This design was run with modified .lib files in place of the original ASAP7 PDK's. Gate delays, capacitances and power were changed (see the excerpt below), so these are not the results of the original ASAP7. The PDK's .lef, .gds and wire RC files are unchanged.

--- src/rtl/secuenciador_notas_if.sv ---
// Note sequencer bus: serial bytes, buttons and manual
// note in; tone control and status out.
interface secuenciador_notas_if #(
    parameter int DEPTH = 8
);
    localparam int CW = $clog2(DEPTH) + 1;

    logic          rx_valid;
    logic [7:0]    rx_data;
    logic          btn_play;
    logic          btn_stop;
    logic          free_valid;
    logic [2:0]    free_note;
    logic [2:0]    nota_out;
    logic          tono_en;
    logic          contar;
    logic [CW-1:0] fifo_count;
    logic          overflow;
    logic          busy;

    modport master (
        output rx_valid, rx_data, btn_play, btn_stop,
        output free_valid, free_note,
        input  nota_out, tono_en, contar,
        input  fifo_count, overflow, busy
    );

    modport slave (
        input  rx_valid, rx_data, btn_play, btn_stop,
        input  free_valid, free_note,
        output nota_out, tono_en, contar,
        output fifo_count, overflow, busy
    );
endinterface

--- src/rtl/secuenciador_notas.sv ---
// Note sequencer: FIFO of note bytes, timed playback
// with gaps, and a manual note override.
module secuenciador_notas #(
    parameter int TICK_DIV = 50000,
    parameter int NOTE_MS  = 250,
    parameter int GAP_MS   = 50,
    parameter int DEPTH    = 8
) (
    input logic                clk,
    input logic                rst,
    secuenciador_notas_if.slave bus
);
    localparam int AW   = $clog2(DEPTH);
    localparam int CW   = AW + 1;
    localparam int PW   = $clog2(TICK_DIV + 1);
    localparam int DMAX = (8 * NOTE_MS > GAP_MS) ? 8 * NOTE_MS : GAP_MS;
    localparam int DW   = $clog2(DMAX + 1);

    typedef enum logic [2:0] {
        S_IDLE,
        S_LOAD,
        S_PLAY,
        S_GAP,
        S_MANUAL
    } state_t;

    state_t        r_state;
    state_t        w_next;
    logic [6:0]    r_mem [DEPTH];
    logic [AW-1:0] r_wp;
    logic [AW-1:0] r_rp;
    logic [CW-1:0] r_count;
    logic          r_ovf;
    logic          r_play_d;
    logic          r_stop_d;
    logic          r_run;
    logic [PW-1:0] r_pre;
    logic [DW-1:0] r_dur;
    logic [2:0]    r_note;
    logic [2:0]    r_len;
    logic          r_rest;
    logic [2:0]    r_last;
    logic          r_prev_load;
    logic          r_prev_man;

    logic          w_play_edge;
    logic          w_stop_edge;
    logic          w_full;
    logic          w_empty;
    logic          w_push;
    logic          w_pop;
    logic          w_abort;
    logic          w_tick;
    logic          w_play_done;
    logic          w_gap_done;
    logic [31:0]   w_play_lim;
    logic [6:0]    w_head;
    logic [2:0]    w_nota;
    logic          w_tono;
    logic          w_contar;

    assign w_play_edge = bus.btn_play & ~r_play_d;
    assign w_stop_edge = bus.btn_stop & ~r_stop_d;
    assign w_full      = (r_count == CW'(DEPTH));
    assign w_empty     = (r_count == '0);
    assign w_push      = bus.rx_valid & ~w_full;
    assign w_pop       = (r_state == S_LOAD) & ~w_empty;
    assign w_abort     = w_stop_edge | ~r_run;
    assign w_head      = r_mem[r_rp];
    assign w_play_lim  = (32'(r_len) + 32'd1) * 32'(NOTE_MS);
    assign w_tick      = (32'(r_pre) == 32'(TICK_DIV - 1));
    assign w_play_done = w_tick & (32'(r_dur) == w_play_lim - 32'd1);
    assign w_gap_done  = w_tick & (32'(r_dur) == 32'(GAP_MS - 1));

    // Button edge registers and run flag; stop beats play.
    always_ff @(posedge clk) begin
        r_play_d <= bus.btn_play;
        r_stop_d <= bus.btn_stop;
        if (rst) begin
            r_run <= 1'b0;
        end else if (w_stop_edge) begin
            r_run <= 1'b0;
        end else if (w_play_edge) begin
            r_run <= 1'b1;
        end
    end

    // FIFO storage; contents are not reset.
    always_ff @(posedge clk) begin
        if (w_push) begin
            r_mem[r_wp] <= {bus.rx_data[7:4], bus.rx_data[2:0]};
        end
    end

    // FIFO pointers, occupancy and sticky overflow.
    always_ff @(posedge clk) begin
        if (rst) begin
            r_wp    <= '0;
            r_rp    <= '0;
            r_count <= '0;
            r_ovf   <= 1'b0;
        end else begin
            if (w_push) r_wp <= r_wp + AW'(1);
            if (w_pop) r_rp <= r_rp + AW'(1);
            if (w_push && !w_pop) begin
                r_count <= r_count + CW'(1);
            end else if (!w_push && w_pop) begin
                r_count <= r_count - CW'(1);
            end
            if (bus.rx_valid && w_full) r_ovf <= 1'b1;
        end
    end

    // State register.
    always_ff @(posedge clk) begin
        if (rst) r_state <= S_IDLE;
        else     r_state <= w_next;
    end

    // Next state; a manual request overrides everything.
    always_comb begin
        w_next = r_state;
        if (bus.free_valid && r_state != S_MANUAL) begin
            w_next = S_MANUAL;
        end else begin
            unique case (r_state)
                S_IDLE: begin
                    if (r_run && !w_empty) w_next = S_LOAD;
                end
                S_LOAD: begin
                    w_next = w_abort ? S_IDLE : S_PLAY;
                end
                S_PLAY: begin
                    if (w_abort)          w_next = S_IDLE;
                    else if (w_play_done) w_next = S_GAP;
                end
                S_GAP: begin
                    if (w_abort) begin
                        w_next = S_IDLE;
                    end else if (w_gap_done) begin
                        w_next = w_empty ? S_IDLE : S_LOAD;
                    end
                end
                S_MANUAL: begin
                    if (!bus.free_valid) w_next = S_GAP;
                end
                default: w_next = S_IDLE;
            endcase
        end
    end

    // Prescaler and time-unit counter, restarted on every state change.
    always_ff @(posedge clk) begin
        if (rst || w_next != r_state) begin
            r_pre <= '0;
            r_dur <= '0;
        end else if (r_state == S_PLAY || r_state == S_GAP) begin
            if (w_tick) begin
                r_pre <= '0;
                r_dur <= r_dur + DW'(1);
            end else begin
                r_pre <= r_pre + PW'(1);
            end
        end
    end

    // Note register loaded from the FIFO head in LOAD.
    always_ff @(posedge clk) begin
        if (rst) begin
            r_note <= '0;
            r_len  <= '0;
            r_rest <= 1'b0;
        end else if (r_state == S_LOAD) begin
            r_rest <= w_head[6];
            r_len  <= w_head[5:3];
            r_note <= w_head[2:0];
        end
    end

    // Tone outputs; nota_out holds its last value outside PLAY/MANUAL.
    always_comb begin
        w_nota   = r_last;
        w_tono   = 1'b0;
        w_contar = 1'b0;
        unique case (r_state)
            S_PLAY: begin
                w_nota   = r_note;
                w_tono   = ~r_rest;
                w_contar = r_prev_load & ~r_rest;
            end
            S_MANUAL: begin
                w_nota   = bus.free_note;
                w_tono   = 1'b1;
                w_contar = ~r_prev_man | (bus.free_note != r_last);
            end
            default: ;
        endcase
    end

    // History used for hold and pulse generation.
    always_ff @(posedge clk) begin
        if (rst) begin
            r_last      <= '0;
            r_prev_load <= 1'b0;
            r_prev_man  <= 1'b0;
        end else begin
            r_last      <= w_nota;
            r_prev_load <= (r_state == S_LOAD);
            r_prev_man  <= (r_state == S_MANUAL);
        end
    end

    assign bus.nota_out   = w_nota;
    assign bus.tono_en    = w_tono;
    assign bus.contar     = w_contar;
    assign bus.fifo_count = r_count;
    assign bus.overflow   = r_ovf;
    assign bus.busy       = (r_state != S_IDLE);
endmodule
--- src/flat_wrapper.sv ---
// flat-port wrapper written by rule: the top's interface ports become plain ports
module secuenciador_notas_flat 
#(
    parameter int TICK_DIV = 50000,
    parameter int NOTE_MS  = 250,
    parameter int GAP_MS   = 50,
    parameter int DEPTH    = 8
)
  (clk, rst, bus_rx_valid, bus_rx_data, bus_btn_play, bus_btn_stop, bus_free_valid, bus_free_note, bus_nota_out, bus_tono_en, bus_contar, bus_fifo_count, bus_overflow, bus_busy);
  secuenciador_notas_if #(.DEPTH(DEPTH)) bus_i ();
  input logic clk;
  input logic rst;
  input wire logic [$bits(bus_i.rx_valid)-1:0] bus_rx_valid;
  input wire logic [$bits(bus_i.rx_data)-1:0] bus_rx_data;
  input wire logic [$bits(bus_i.btn_play)-1:0] bus_btn_play;
  input wire logic [$bits(bus_i.btn_stop)-1:0] bus_btn_stop;
  input wire logic [$bits(bus_i.free_valid)-1:0] bus_free_valid;
  input wire logic [$bits(bus_i.free_note)-1:0] bus_free_note;
  output wire logic [$bits(bus_i.nota_out)-1:0] bus_nota_out;
  output wire logic [$bits(bus_i.tono_en)-1:0] bus_tono_en;
  output wire logic [$bits(bus_i.contar)-1:0] bus_contar;
  output wire logic [$bits(bus_i.fifo_count)-1:0] bus_fifo_count;
  output wire logic [$bits(bus_i.overflow)-1:0] bus_overflow;
  output wire logic [$bits(bus_i.busy)-1:0] bus_busy;
  assign bus_i.rx_valid = bus_rx_valid;
  assign bus_i.rx_data = bus_rx_data;
  assign bus_i.btn_play = bus_btn_play;
  assign bus_i.btn_stop = bus_btn_stop;
  assign bus_i.free_valid = bus_free_valid;
  assign bus_i.free_note = bus_free_note;
  assign bus_nota_out = bus_i.nota_out;
  assign bus_tono_en = bus_i.tono_en;
  assign bus_contar = bus_i.contar;
  assign bus_fifo_count = bus_i.fifo_count;
  assign bus_overflow = bus_i.overflow;
  assign bus_busy = bus_i.busy;
  secuenciador_notas #(.TICK_DIV(TICK_DIV), .NOTE_MS(NOTE_MS), .GAP_MS(GAP_MS), .DEPTH(DEPTH)) u_core (.clk(clk), .rst(rst), .bus(bus_i));
endmodule
--- config.mk ---
export PLATFORM = asap7
export DESIGN_NAME = secuenciador_notas_flat
export DESIGN_NICKNAME = d
export VERILOG_FILES = /design/src/rtl/secuenciador_notas_if.sv /design/src/rtl/secuenciador_notas.sv /design/src/flat_wrapper.sv
export SDC_FILE = /design/constraint.sdc
export NUM_CORES = 1
export LEC_CHECK = 0
export ABC_CLOCK_PERIOD_IN_PS = 1360
export BUFFER_PORTS_ARGS = -buffer_cell BUFx2_ASAP7_75t_R
export CAP_MARGIN = 10
export CORE_MARGIN = 2
export CORE_UTILIZATION = 40
export CORNER = TC
export CTS_CLUSTER_SIZE = 30
export DETAILED_ROUTE_END_ITERATION = 8
export GPL_ROUTABILITY_DRIVEN = 0
export PLACE_DENSITY = 0.7
export SYNTH_ARGS = -nofsm -noshare
export SYNTH_HDL_FRONTEND = slang
export SYNTH_SLANG_ARGS = --single-unit
export TC_NLDM_LIB_FILES = /design/modified/asap7sc7p5t_AO_RVT_TT_nldm_211120.lib /design/modified/asap7sc7p5t_INVBUF_RVT_TT_nldm_220122.lib /design/modified/asap7sc7p5t_OA_RVT_TT_nldm_211120.lib /design/modified/asap7sc7p5t_SIMPLE_RVT_TT_nldm_211120.lib /design/modified/asap7sc7p5t_SEQ_RVT_TT_nldm_220123.lib
--- constraint.sdc ---
# times in ps, capacitances in fF
create_clock -name clk -period 1360 [get_ports clk]
set_clock_uncertainty 20 [all_clocks]
set_input_delay 136 -clock clk [delete_from_list [all_inputs] [get_ports clk]]
set_output_delay 136 -clock clk [all_outputs]
set_load 1 [all_outputs]
--- asap7_excerpts/config.mk ---
# Some lines of asap7/config.mk
# A value set with ?= is a default, which the design's own settings replace.
export DONT_USE_CELLS          = *x1p*_ASAP7* *xp*_ASAP7*
export DONT_USE_CELLS          += SDF* ICG*
export IO_PLACER_H             ?= M4
export IO_PLACER_V             ?= M5
export MIN_ROUTING_LAYER       ?= M2
export MIN_CLK_ROUTING_LAYER   ?= M4
export MAX_ROUTING_LAYER       ?= M7
--- asap7_excerpts/tech.lef ---
# Some lines of asap7/lef/asap7_tech_1x_201209.lef
LAYER M2
  TYPE ROUTING ;
  DIRECTION HORIZONTAL ;
  WIDTH 0.018 ;
  PITCH 0.045 0.036 ;
END M2
LAYER M3
  TYPE ROUTING ;
  DIRECTION VERTICAL ;
  PITCH 0.036 ;
  WIDTH 0.018 ;
END M3
LAYER M4
  TYPE ROUTING ;
  DIRECTION HORIZONTAL ;
  PITCH 0.048 ;
  WIDTH 0.024 ;
END M4
LAYER M5
  TYPE ROUTING ;
  DIRECTION VERTICAL ;
  PITCH 0.048 ;
  WIDTH 0.024 ;
END M5
LAYER M6
  TYPE ROUTING ;
  DIRECTION HORIZONTAL ;
  PITCH 0.064 ;
  WIDTH 0.032 ;
END M6
LAYER M7
  TYPE ROUTING ;
  DIRECTION VERTICAL ;
  PITCH 0.064 ;
  WIDTH 0.032 ;
  TYPE ROUTING ;
  DIRECTION VERTICAL ;
END M7
# Some lines of asap7/lef/asap7sc7p5t_28_R_1x_220121a.lef
SITE asap7sc7p5t
  CLASS CORE ;
  SIZE 0.054 BY 0.270 ;
END asap7sc7p5t
--- asap7_excerpts/setRC.tcl ---
# Some lines of asap7/setRC.tcl
# kohm/um and fF/um, for estimates until the routed wires are extracted.
set_layer_rc -layer M2 -resistance 4.62311E-02 -capacitance 1.84542E-01
set_layer_rc -layer M3 -resistance 3.63251E-02 -capacitance 1.53955E-01
set_layer_rc -layer M4 -resistance 2.03083E-02 -capacitance 1.89434E-01
set_layer_rc -layer M5 -resistance 1.93005E-02 -capacitance 1.71593E-01
set_layer_rc -layer M6 -resistance 1.18619E-02 -capacitance 1.76146E-01
set_layer_rc -layer M7 -resistance 1.25311E-02 -capacitance 1.47030E-01
set_wire_rc -signal -resistance 3.23151E-02 -capacitance 1.73323E-01
set_wire_rc -clock -resistance 5.13971E-02 -capacitance 1.44549E-01
--- asap7_excerpts/modified/cells.lib ---
/* modified .lib (not the original values) */
/* An excerpt, not the whole library; the values are the modified ones that the flow read. It holds,
   for a selection of cell families, the type with the most total area after synthesis. It also
   covers part of the worst setup path after synthesis. Delay tables are given for some arcs of that
   path, cut to the rows and columns near its slews and loads. Of an arc's conditions, only those
   that set its delay on the path are kept. The other tables are samples, cut to their first index
   points. Units and nominal conditions, the same in each file, are given once. Other cells,
   attributes and tables are omitted. */
/* /design/modified/asap7sc7p5t_AO_RVT_TT_nldm_211120.lib (modified) */
library (asap7sc7p5t_AO_RVT_TT_nldm_211120) {
  delay_model : table_lookup;
  capacitive_load_unit (1,ff);
  leakage_power_unit : "1pW";
  time_unit : "1ps";
  voltage_unit : "1V";
  nom_voltage : 0.7;
  lu_table_template (delay_template_7x7_x1) {
    variable_1 : input_net_transition;
    variable_2 : total_output_net_capacitance;
  }
  power_lut_template (power_template_7x7_x1) {
    variable_1 : input_transition_time;
    variable_2 : total_output_net_capacitance;
  }
  cell (AO21x1_ASAP7_75t_R) {
    area : 0.08748;
    leakage_power () {
      value : 99.4931;
    }
    pin (Y) {
      direction : output;
      function : "(A1 * A2) + (B)";
      max_capacitance : 46.08;
      timing () {
        related_pin : "A1";
        timing_sense : positive_unate;
        timing_type : combinational;
        cell_rise (delay_template_7x7_x1) {
          index_1 ("5, 10, 20");
          index_2 ("0.72, 1.44");
          values ( \
            "26.2525, 31.4051", \
            "27.9969, 33.147", \
            "31.2011, 36.3567" \
          );
        }
      }
      internal_power () {
        related_pin : "B";
        when : "(!A1 * !A2)";
        rise_power (power_template_7x7_x1) {
          index_1 ("5, 10");
          index_2 ("0.72, 1.44");
          values ( \
            "0.162726, 0.169253", \
            "0.156028, 0.162187" \
          );
        }
      }
    }
    pin (A1) {
      direction : input;
      capacitance : 0.689471;
    }
    pin (A2) {
      direction : input;
      capacitance : 0.706825;
    }
    pin (B) {
      direction : input;
      capacitance : 0.707714;
    }
  }
}
/* /design/modified/asap7sc7p5t_INVBUF_RVT_TT_nldm_220122.lib (modified) */
library (asap7sc7p5t_INVBUF_RVT_TT_nldm_211120) {
  lu_table_template (delay_template_7x7_x1) {
    variable_1 : input_net_transition;
    variable_2 : total_output_net_capacitance;
  }
  cell (BUFx2_ASAP7_75t_R) {
    area : 0.0729;
    leakage_power () {
      value : 185.539;
    }
    pin (Y) {
      direction : output;
      function : "A";
      max_capacitance : 92.16;
      timing () {
        related_pin : "A";
        timing_sense : positive_unate;
        timing_type : combinational;
        cell_rise (delay_template_7x7_x1) {
          index_1 ("10, 20, 40");
          index_2 ("5.76, 11.52");
          values ( \
            "30.0838, 42.2817", \
            "33.4272, 45.6223", \
            "39.3503, 51.5975" \
          );
        }
      }
    }
    pin (A) {
      direction : input;
      capacitance : 0.764019;
    }
  }
  cell (INVx1_ASAP7_75t_R) {
    area : 0.04374;
    leakage_power () {
      value : 63.4369;
    }
    pin (Y) {
      direction : output;
      function : "!A";
      max_capacitance : 46.08;
    }
    pin (A) {
      direction : input;
      capacitance : 0.805906;
    }
  }
  cell (INVx2_ASAP7_75t_R) {
    area : 0.05832;
    pin (Y) {
      direction : output;
      function : "!A";
      max_capacitance : 92.16;
      timing () {
        related_pin : "A";
        timing_sense : negative_unate;
        timing_type : combinational;
        cell_fall (delay_template_7x7_x1) {
          index_1 ("40, 80, 160");
          index_2 ("2.88, 5.76");
          values ( \
            "19.5204, 27.3816", \
            "25.8839, 36.8838", \
            "34.0551, 49.0512" \
          );
        }
      }
    }
    pin (A) {
      direction : input;
      capacitance : 1.55065;
    }
  }
}
/* /design/modified/asap7sc7p5t_OA_RVT_TT_nldm_211120.lib (modified) */
library (asap7sc7p5t_OA_RVT_TT_nldm_211120) {
  lu_table_template (delay_template_7x7_x1) {
    variable_1 : input_net_transition;
    variable_2 : total_output_net_capacitance;
  }
  cell (OA211x2_ASAP7_75t_R) {
    area : 0.11664;
    leakage_power () {
      value : 161.615;
    }
    pin (Y) {
      direction : output;
      function : "(A1 * B * C) + (A2 * B * C)";
      max_capacitance : 92.16;
    }
    pin (A1) {
      direction : input;
      capacitance : 0.678448;
    }
    pin (A2) {
      direction : input;
      capacitance : 0.718502;
    }
    pin (B) {
      direction : input;
      capacitance : 0.547399;
    }
    pin (C) {
      direction : input;
      capacitance : 0.562191;
    }
  }
  cell (OA21x2_ASAP7_75t_R) {
    area : 0.10206;
    pin (Y) {
      direction : output;
      function : "(A1 * B) + (A2 * B)";
      max_capacitance : 92.16;
      timing () {
        related_pin : "B";
        timing_sense : positive_unate;
        timing_type : combinational;
        when : "(A1 * !A2)";
        cell_rise (delay_template_7x7_x1) {
          index_1 ("10, 20");
          index_2 ("1.44, 2.88, 5.76");
          values ( \
            "26.844, 31.1449, 38.6247", \
            "29.5219, 33.8159, 41.2822" \
          );
        }
      }
    }
    pin (A1) {
      direction : input;
      capacitance : 0.771011;
    }
    pin (A2) {
      direction : input;
      capacitance : 0.812998;
    }
    pin (B) {
      direction : input;
      capacitance : 0.795989;
    }
  }
}
/* /design/modified/asap7sc7p5t_SIMPLE_RVT_TT_nldm_211120.lib (modified) */
library (asap7sc7p5t_SIMPLE_RVT_TT_nldm_211120) {
  lu_table_template (delay_template_7x7_x1) {
    variable_1 : input_net_transition;
    variable_2 : total_output_net_capacitance;
  }
  power_lut_template (power_template_7x7_x1) {
    variable_1 : input_transition_time;
    variable_2 : total_output_net_capacitance;
  }
  cell (AND2x2_ASAP7_75t_R) {
    area : 0.08748;
    leakage_power () {
      value : 139.301;
    }
    pin (Y) {
      direction : output;
      function : "(A * B)";
      max_capacitance : 92.16;
      timing () {
        related_pin : "B";
        timing_sense : positive_unate;
        timing_type : combinational;
        cell_fall (delay_template_7x7_x1) {
          index_1 ("10, 20");
          index_2 ("1.44, 2.88");
          values ( \
            "20.077, 23.0952", \
            "23.6413, 26.64" \
          );
        }
      }
    }
    pin (A) {
      direction : input;
      capacitance : 0.584824;
    }
    pin (B) {
      direction : input;
      capacitance : 0.63685;
    }
  }
  cell (FAx1_ASAP7_75t_R) {
    area : 0.20412;
    leakage_power () {
      value : 182.483;
    }
    pin (CON) {
      direction : output;
      function : "(!A * !B) + (!A * !CI) + (!B * !CI)";
      max_capacitance : 46.08;
      timing () {
        related_pin : "CI";
        timing_sense : negative_unate;
        timing_type : combinational;
        when : "(A * !B)";
        cell_fall (delay_template_7x7_x1) {
          index_1 ("10, 20, 40, 80, 160");
          index_2 ("0.72, 1.44, 2.88");
          values ( \
            "20.6731, 26.2888, 37.288", \
            "24.7397, 30.3908, 41.514", \
            "32.0185, 38.8794, 49.9946", \
            "41.8238, 50.7604, 65.5702", \
            "54.1305, 66.382, 85.9174" \
          );
        }
      }
    }
    pin (SN) {
      direction : output;
      function : "(A * B * !CI) + (A * !B * CI) + (!A * B * CI) + (!A * !B * !CI)";
      max_capacitance : 46.08;
    }
    pin (A) {
      direction : input;
      capacitance : 2.5212;
    }
    pin (B) {
      direction : input;
      capacitance : 2.75546;
    }
    pin (CI) {
      direction : input;
      capacitance : 2.06235;
    }
  }
  cell (NAND2x1_ASAP7_75t_R) {
    area : 0.08748;
    leakage_power () {
      value : 106.746;
    }
    pin (Y) {
      direction : output;
      function : "(!A) + (!B)";
      max_capacitance : 46.08;
      timing () {
        related_pin : "B";
        timing_sense : negative_unate;
        timing_type : combinational;
        cell_rise (delay_template_7x7_x1) {
          index_1 ("20, 40");
          index_2 ("2.88, 5.76");
          values ( \
            "24.0106, 36.1994", \
            "31.6794, 44.3252" \
          );
        }
      }
    }
    pin (A) {
      direction : input;
      capacitance : 1.00008;
    }
    pin (B) {
      direction : input;
      capacitance : 1.00023;
    }
  }
  cell (NOR2x1_ASAP7_75t_R) {
    area : 0.08748;
    leakage_power () {
      value : 73.0359;
    }
    pin (Y) {
      direction : output;
      function : "(!A * !B)";
      max_capacitance : 46.08;
      timing () {
        related_pin : "A";
        timing_sense : negative_unate;
        timing_type : combinational;
        cell_rise (delay_template_7x7_x1) {
          index_1 ("5, 10, 20");
          index_2 ("0.72, 1.44");
          values ( \
            "9.97086, 12.985", \
            "11.5862, 14.6242", \
            "14.151, 17.5314" \
          );
        }
      }
      internal_power () {
        related_pin : "B";
        rise_power (power_template_7x7_x1) {
          index_1 ("5, 10");
          index_2 ("0.72, 1.44, 2.88");
          values ( \
            "0.248608, 0.253481, 0.256982", \
            "0.240727, 0.248224, 0.250303" \
          );
        }
      }
    }
    pin (A) {
      direction : input;
      capacitance : 1.30177;
    }
    pin (B) {
      direction : input;
      capacitance : 1.32233;
    }
  }
  cell (OR3x1_ASAP7_75t_R) {
    area : 0.08748;
    leakage_power () {
      value : 85.9443;
    }
    pin (Y) {
      direction : output;
      function : "(A) + (B) + (C)";
      max_capacitance : 46.08;
      timing () {
        related_pin : "A";
        timing_sense : positive_unate;
        timing_type : combinational;
        cell_fall (delay_template_7x7_x1) {
          index_1 ("20, 40");
          index_2 ("0.72, 1.44");
          values ( \
            "36.7733, 41.2212", \
            "43.5588, 48.1073" \
          );
        }
      }
    }
    pin (A) {
      direction : input;
      capacitance : 0.644745;
    }
    pin (B) {
      direction : input;
      capacitance : 0.602838;
    }
    pin (C) {
      direction : input;
      capacitance : 0.603149;
    }
  }
  cell (XNOR2x2_ASAP7_75t_R) {
    area : 0.16038;
    pin (Y) {
      direction : output;
      function : "(A * B) + (!A * !B)";
      max_capacitance : 92.16;
      timing () {
        related_pin : "B";
        timing_sense : negative_unate;
        timing_type : combinational;
        when : "!A";
        cell_fall (delay_template_7x7_x1) {
          index_1 ("5, 10, 20");
          index_2 ("1.44, 2.88");
          values ( \
            "43.3445, 47.9854", \
            "45.2286, 49.8267", \
            "48.5625, 53.1914" \
          );
        }
      }
    }
    pin (A) {
      direction : input;
      capacitance : 1.12828;
    }
    pin (B) {
      direction : input;
      capacitance : 1.0908;
    }
  }
  cell (XOR2x2_ASAP7_75t_R) {
    area : 0.16038;
    leakage_power () {
      value : 201.008;
    }
    pin (Y) {
      direction : output;
      function : "(A * !B) + (!A * B)";
      max_capacitance : 92.16;
    }
    pin (A) {
      direction : input;
      capacitance : 1.06817;
    }
    pin (B) {
      direction : input;
      capacitance : 1.12756;
    }
  }
}
/* /design/modified/asap7sc7p5t_SEQ_RVT_TT_nldm_220123.lib (modified) */
library (asap7sc7p5t_SEQ_RVT_TT_nldm_220123) {
  lu_table_template (delay_template_7x7) {
    variable_1 : input_net_transition;
    variable_2 : total_output_net_capacitance;
  }
  power_lut_template (passive_power_template_7x1) {
    variable_1 : input_transition_time;
  }
  cell (DFFHQNx1_ASAP7_75t_R) {
    area : 0.2916;
    leakage_power () {
      value : 300.955;
    }
    pin (QN) {
      direction : output;
      function : "IQN";
      max_capacitance : 46.08;
      timing () {
        related_pin : "CLK";
        timing_sense : non_unate;
        timing_type : rising_edge;
        cell_rise (delay_template_7x7) {
          index_1 ("5, 10");
          index_2 ("0.72, 1.44, 2.88");
          values ( \
            "51.5742, 56.9344, 65.6644", \
            "53.4724, 58.8387, 67.5706" \
          );
        }
      }
    }
    pin (CLK) {
      direction : input;
      capacitance : 0.621904;
      internal_power () {
        when : "(!D * !QN)";
        fall_power (passive_power_template_7x1) {
          index_1 ("5, 10");
          values ( \
            "0.602529, 0.598925" \
          );
        }
      }
    }
    pin (D) {
      direction : input;
      capacitance : 0.732057;
    }
    ff (IQN,IQNN) {
      clocked_on : "CLK";
      next_state : "!D";
    }
  }
}
The following results are with the modified .lib, not the original.
# Use of the excerpt's cells after synthesis
# synth_cells_by_type
cell_type,n,area_um2
DFFHQNx1,112,32.659
NOR2x1,71,6.211
AO21x1,70,6.124
NAND2x1,40,3.499
AND2x2,37,3.237
OA211x2,26,3.033
OA21x2,27,2.756
BUFx2,37,2.697
XOR2x2,15,2.406
INVx1,53,2.318
OR3x1,25,2.187
XNOR2x2,11,1.764
FAx1,2,0.408
INVx2,1,0.058
other types (17),95,10.046
all cells,622,79.403

# Slew, load and delay along the worst setup path after synthesis
# OpenSTA, ideal clock, no wires.
# synth_path_start
path_type,reg2reg
launch_clk_at_ps,0.0
# synth_path_arcs
cell_type,pins,edges,input_transition_ps,fanout,load_fF,arc_delay_ps,out_arrival_ps
DFFHQNx1,CLK -> QN,rise -> rise,0.0,1,0.76,50.0,50.0
BUFx2,A -> Y,rise -> rise,20.2,10,8.69,39.7,89.7
INVx2,A -> Y,rise -> fall,44.1,6,3.77,22.7,112.4
OR3x1,A -> Y,fall -> fall,25.3,1,0.76,38.8,151.2
BUFx2,A -> Y,fall -> fall,15.6,10,6.33,33.3,184.5
OR2x2,A -> Y,fall -> fall,27.1,4,3.72,42.2,226.7
NAND2x1,B -> Y,fall -> rise,23.5,3,5.63,37.0,263.8
FAx1,CI -> CON,rise -> fall,72.1,1,0.81,40.9,304.7
INVx1,A -> Y,fall -> rise,48.9,1,2.06,29.3,333.9
FAx1,CI -> CON,rise -> fall,34.1,2,1.58,37.4,371.4
INVx1,A -> Y,fall -> rise,58.9,1,0.64,19.9,391.3
OR3x1,A -> Y,rise -> rise,22.7,1,0.80,23.2,414.5
OA21x2,B -> Y,rise -> rise,15.2,1,1.09,27.2,441.7
XNOR2x2,B -> Y,rise -> fall,14.6,1,0.64,44.2,485.8
AND2x2,B -> Y,fall -> fall,12.2,1,0.73,19.4,505.2
# synth_path_end
t_arrival_ps,505.2
t_required_ps,1333.9
setup_slack_ps,828.7

The following results are with the modified .lib, not the original.
==> flow_metrics.tcl <==
set metrics [dict create \
    worstPathMaxFanout 12 \
    clkLatencyLatePin_ps 82 \
    ir_worst_vdd_mv 0.968 \
    die_height_um 18.1 \
    rows 51 \
    area.growth.synth_to_final_pct 6.26 \
    first_iter_violations 87 \
    final_cell_mix "DFFHQNx1 (111), NOR2x1 (71), AO21x1 (70)" \
    vias_per_cell 6.85 \
    ys_seq_area_share_pct 41.1 \
    core_area_um2 193 \
    drive_above_1_share_pct 27.9 \
    slew_headroom_pct 16.8 \
    status "finished, final reports clean" \
    ant_nets 0 \
    n_fill_cell 893 \
    fin_ws_ps 732 \
    place.port_buffers 26 \
    vias 5002 \
    crit_top_cell "INVx1" \
    synth_ff_type "DFFHQNx1" \
    final_area_um2 84.4 \
    max_freq_mhz 1590 \
    critPathArrivalTime_ps 677 \
    synthArstFlopShare_pct 0 \
    cts-root-buf "BUFx4" \
    clkTransAtPathRegs_ps 45 \
    clockPowerShare_pct 21.3 \
    netlist_instances 622 \
    syn_area_per_cell_um2 0.128 \
    totalPowerFinal_mw 0.306 \
    grt_pass1_vias 4752 \
    dieArea_um2 327 \
    postCtsHoldBufs 0 \
    r2r_start "u_core.r_state[1]$_SDFF_PP0_" \
    slowest_delay_ps 109 \
    hold_path_class "in2reg" \
    drv_slew 0 \
    synth_area_um2 79.4 \
    hpwl_um 938 \
    setup_tns_ps 0 \
    htree_levels 3 \
    synthDistinctLibCells 31 \
    placed_cell_area_um2 81.7 \
    finalHoldViolCount 0 \
    combPwrFrac_pct 28.9 \
    fp.dieW_um 18.1 \
    switching_power_mw 0.0966 \
    crit_path_end_kind "flip-flop" \
    grt_max_degree 46 \
    maxCapViolations 0 \
    required_ps 1410 \
    drc 0 \
    crit_chain "INVx1 > OR3x1 > OR2x2 > NAND2x1 > FAx1 > INVx1 > FAx1 > INVx1 > OR3x1 > OA21x2 > XNOR2x2 > AND2x2" \
    path_class "reg2reg" \
    synth-simple-area-share_pct 28.2 \
    critical-path-slowest-cell "DFFHQNx1" \
    start_kind "flip-flop" \
    synth-compound-area-share_pct 18.5 \
    grt_pass1_wl_mm 2.18 \
    min_period_over_period_pct 46.2 \
    cts_setup_buffers 0 \
    fin_nets 642 \
    yosysWarningCount 1 \
    clkSinkCount 112 \
    finalCriticalPeriod_ps 628 \
    grt_use_total_pct 4.99 \
    ys_ff_latch 112 \
    routed_wl_mm 1.35 \
    io_pins 28 \
    crit_start "u_core.r_state[1]$_SDFF_PP0_" \
    setup_viol 0 \
    internal_power_mw 0.209 \
    layout_commonest_cell "DFFHQNx1" \
    p_per_area_nw_per_um2 3620 \
    overflow 0 \
    cts_tree "built" \
    power_frac_seq_pct 49.8 \
    min-delay-start "bus_btn_play" \
    synth_fa_ha_area_share_pct 0.514 \
    synth_xor_area_share_pct 5.25 \
    post-route-util_pct 43.8 \
    dr.pass1.iters 4 \
    numCtsBuffers 9 \
    wire_per_inst_um 1.85 \
    switching_share_pct 31.6 \
    antenna_cells 0 \
    start_util_pct 41.2 \
    rsz0062_at_grt "no" \
    synth_comb_area_leader "simple AND/OR/NAND/NOR gates" \
    worst_pin_slew_ps 266 \
    preCtsSetupSlack_ps 747 \
    synth_fp_nets 641 \
    clockBufferDepth 2 \
    leakagePower_nw 78.7 \
    cts.repair.resized 0 \
]
metrics by stage:
step	hold WS [ps]	instances
after floorplan	53.0	622
after global placement	55.0	714
after detailed placement	54.8	714
after CTS	27.5	730
after global routing	24.2	730
final	29.8	730
cell usage after synthesis, drive strengths merged (11+ instances only):
cell	number	area (um^2)
DFFHQN	112	32.7
NOR2	71	6.21
AO21	70	6.12
INV	54	2.38
NAND2	40	3.50
AND2	37	3.24
BUF	37	2.70
AND3	30	2.64
OA21	27	2.76
OA211	26	3.03
OR3	26	2.29
XOR2	15	2.41
OR4	13	1.33
OR2	11	0.962
XNOR2	11	1.76
cell type report:
class	instances	area, um^2	area share [%]
tap	102	2.97	3.53
multi-input combinational	419	41.7	49.4
inverter	54	2.38	2.82
sequential	112	32.7	38.7
clock inverter	6	1.57	1.87
timing repair buffer	27	1.98	2.35
clock buffer	10	1.12	1.33
power by group through the flow:
| stage | clock (mW) | combinational [mW] | sequential (mW) |
|---|---|---|---|
| floorplan | 0 | 0.0825 | 0.156 |
| global placement | 0 | 0.0872 | 0.157 |
| detailed placement | 0 | 0.0881 | 0.157 |
| CTS | 0.0660 | 0.0885 | 0.152 |
| global route | 0.0691 | 0.0920 | 0.153 |
| finish | 0.0652 | 0.0883 | 0.152 |
sequential cells by signal, summed over array words and instances (netlist names), 3 cells and up:
signal and count:
u_core.r_mem 56, u_core.r_pre 16, u_core.r_dur 11, u_core.bus.fifo_count 4, u_core.r_last 3, u_core.r_len 3
u_core.r_note 3, u_core.r_rp 3, u_core.r_state 3, u_core.r_wp 3
critical path: cells and delay by family (launching register included):
| kind | cells | cell delay (ps) |
|---|---|---|
| compound gates | 1 | 24 |
| xor+xnor | 1 | 37 |
| flops | 1 | 109 |
| buf+inv | 3 | 99 |
| fa+ha+maj | 2 | 92 |
| simple gates | 5 | 230 |
kinds of logic (layout without fill, tap and decap cells):
family,after synthesis,in the layout
buffers and inverters,91,97
adder cells (fa/ha/maj),2,2
AO/OA/AOI/OAI,144,144
XOR/XNOR,26,26
AND/OR/NAND/NOR,247,247
flip-flops,112,112
worst paths after layout:
check | end | slack [ps] | cells after the start
worst min-delay path | u_core.r_play_d$_DFF_P_ | 30 | 1
worst max-delay path | u_core.bus.fifo_count[3]$_SDFFE_PP0P_ | 732 | 12
worst min register to register | u_core.r_mem[6][5]$_DFFE_PP_ | 53 | 2
worst max register to register | u_core.bus.fifo_count[3]$_SDFFE_PP0P_ | 732 | 12
layer usage:
layer / up-vias / GRT usage [%] / routed length, um
M6: 0 / 0 / 0
M7: - / 0 / 0
M1: 2086 / - / -
M3: 189 / 10.0 / 650
M2: 2684 / 11.3 / 565
M4: 43 / 1.66 / 101
M5: 0 / 1.26 / 32
No activity file was read; power rests on OpenSTA's default activity.
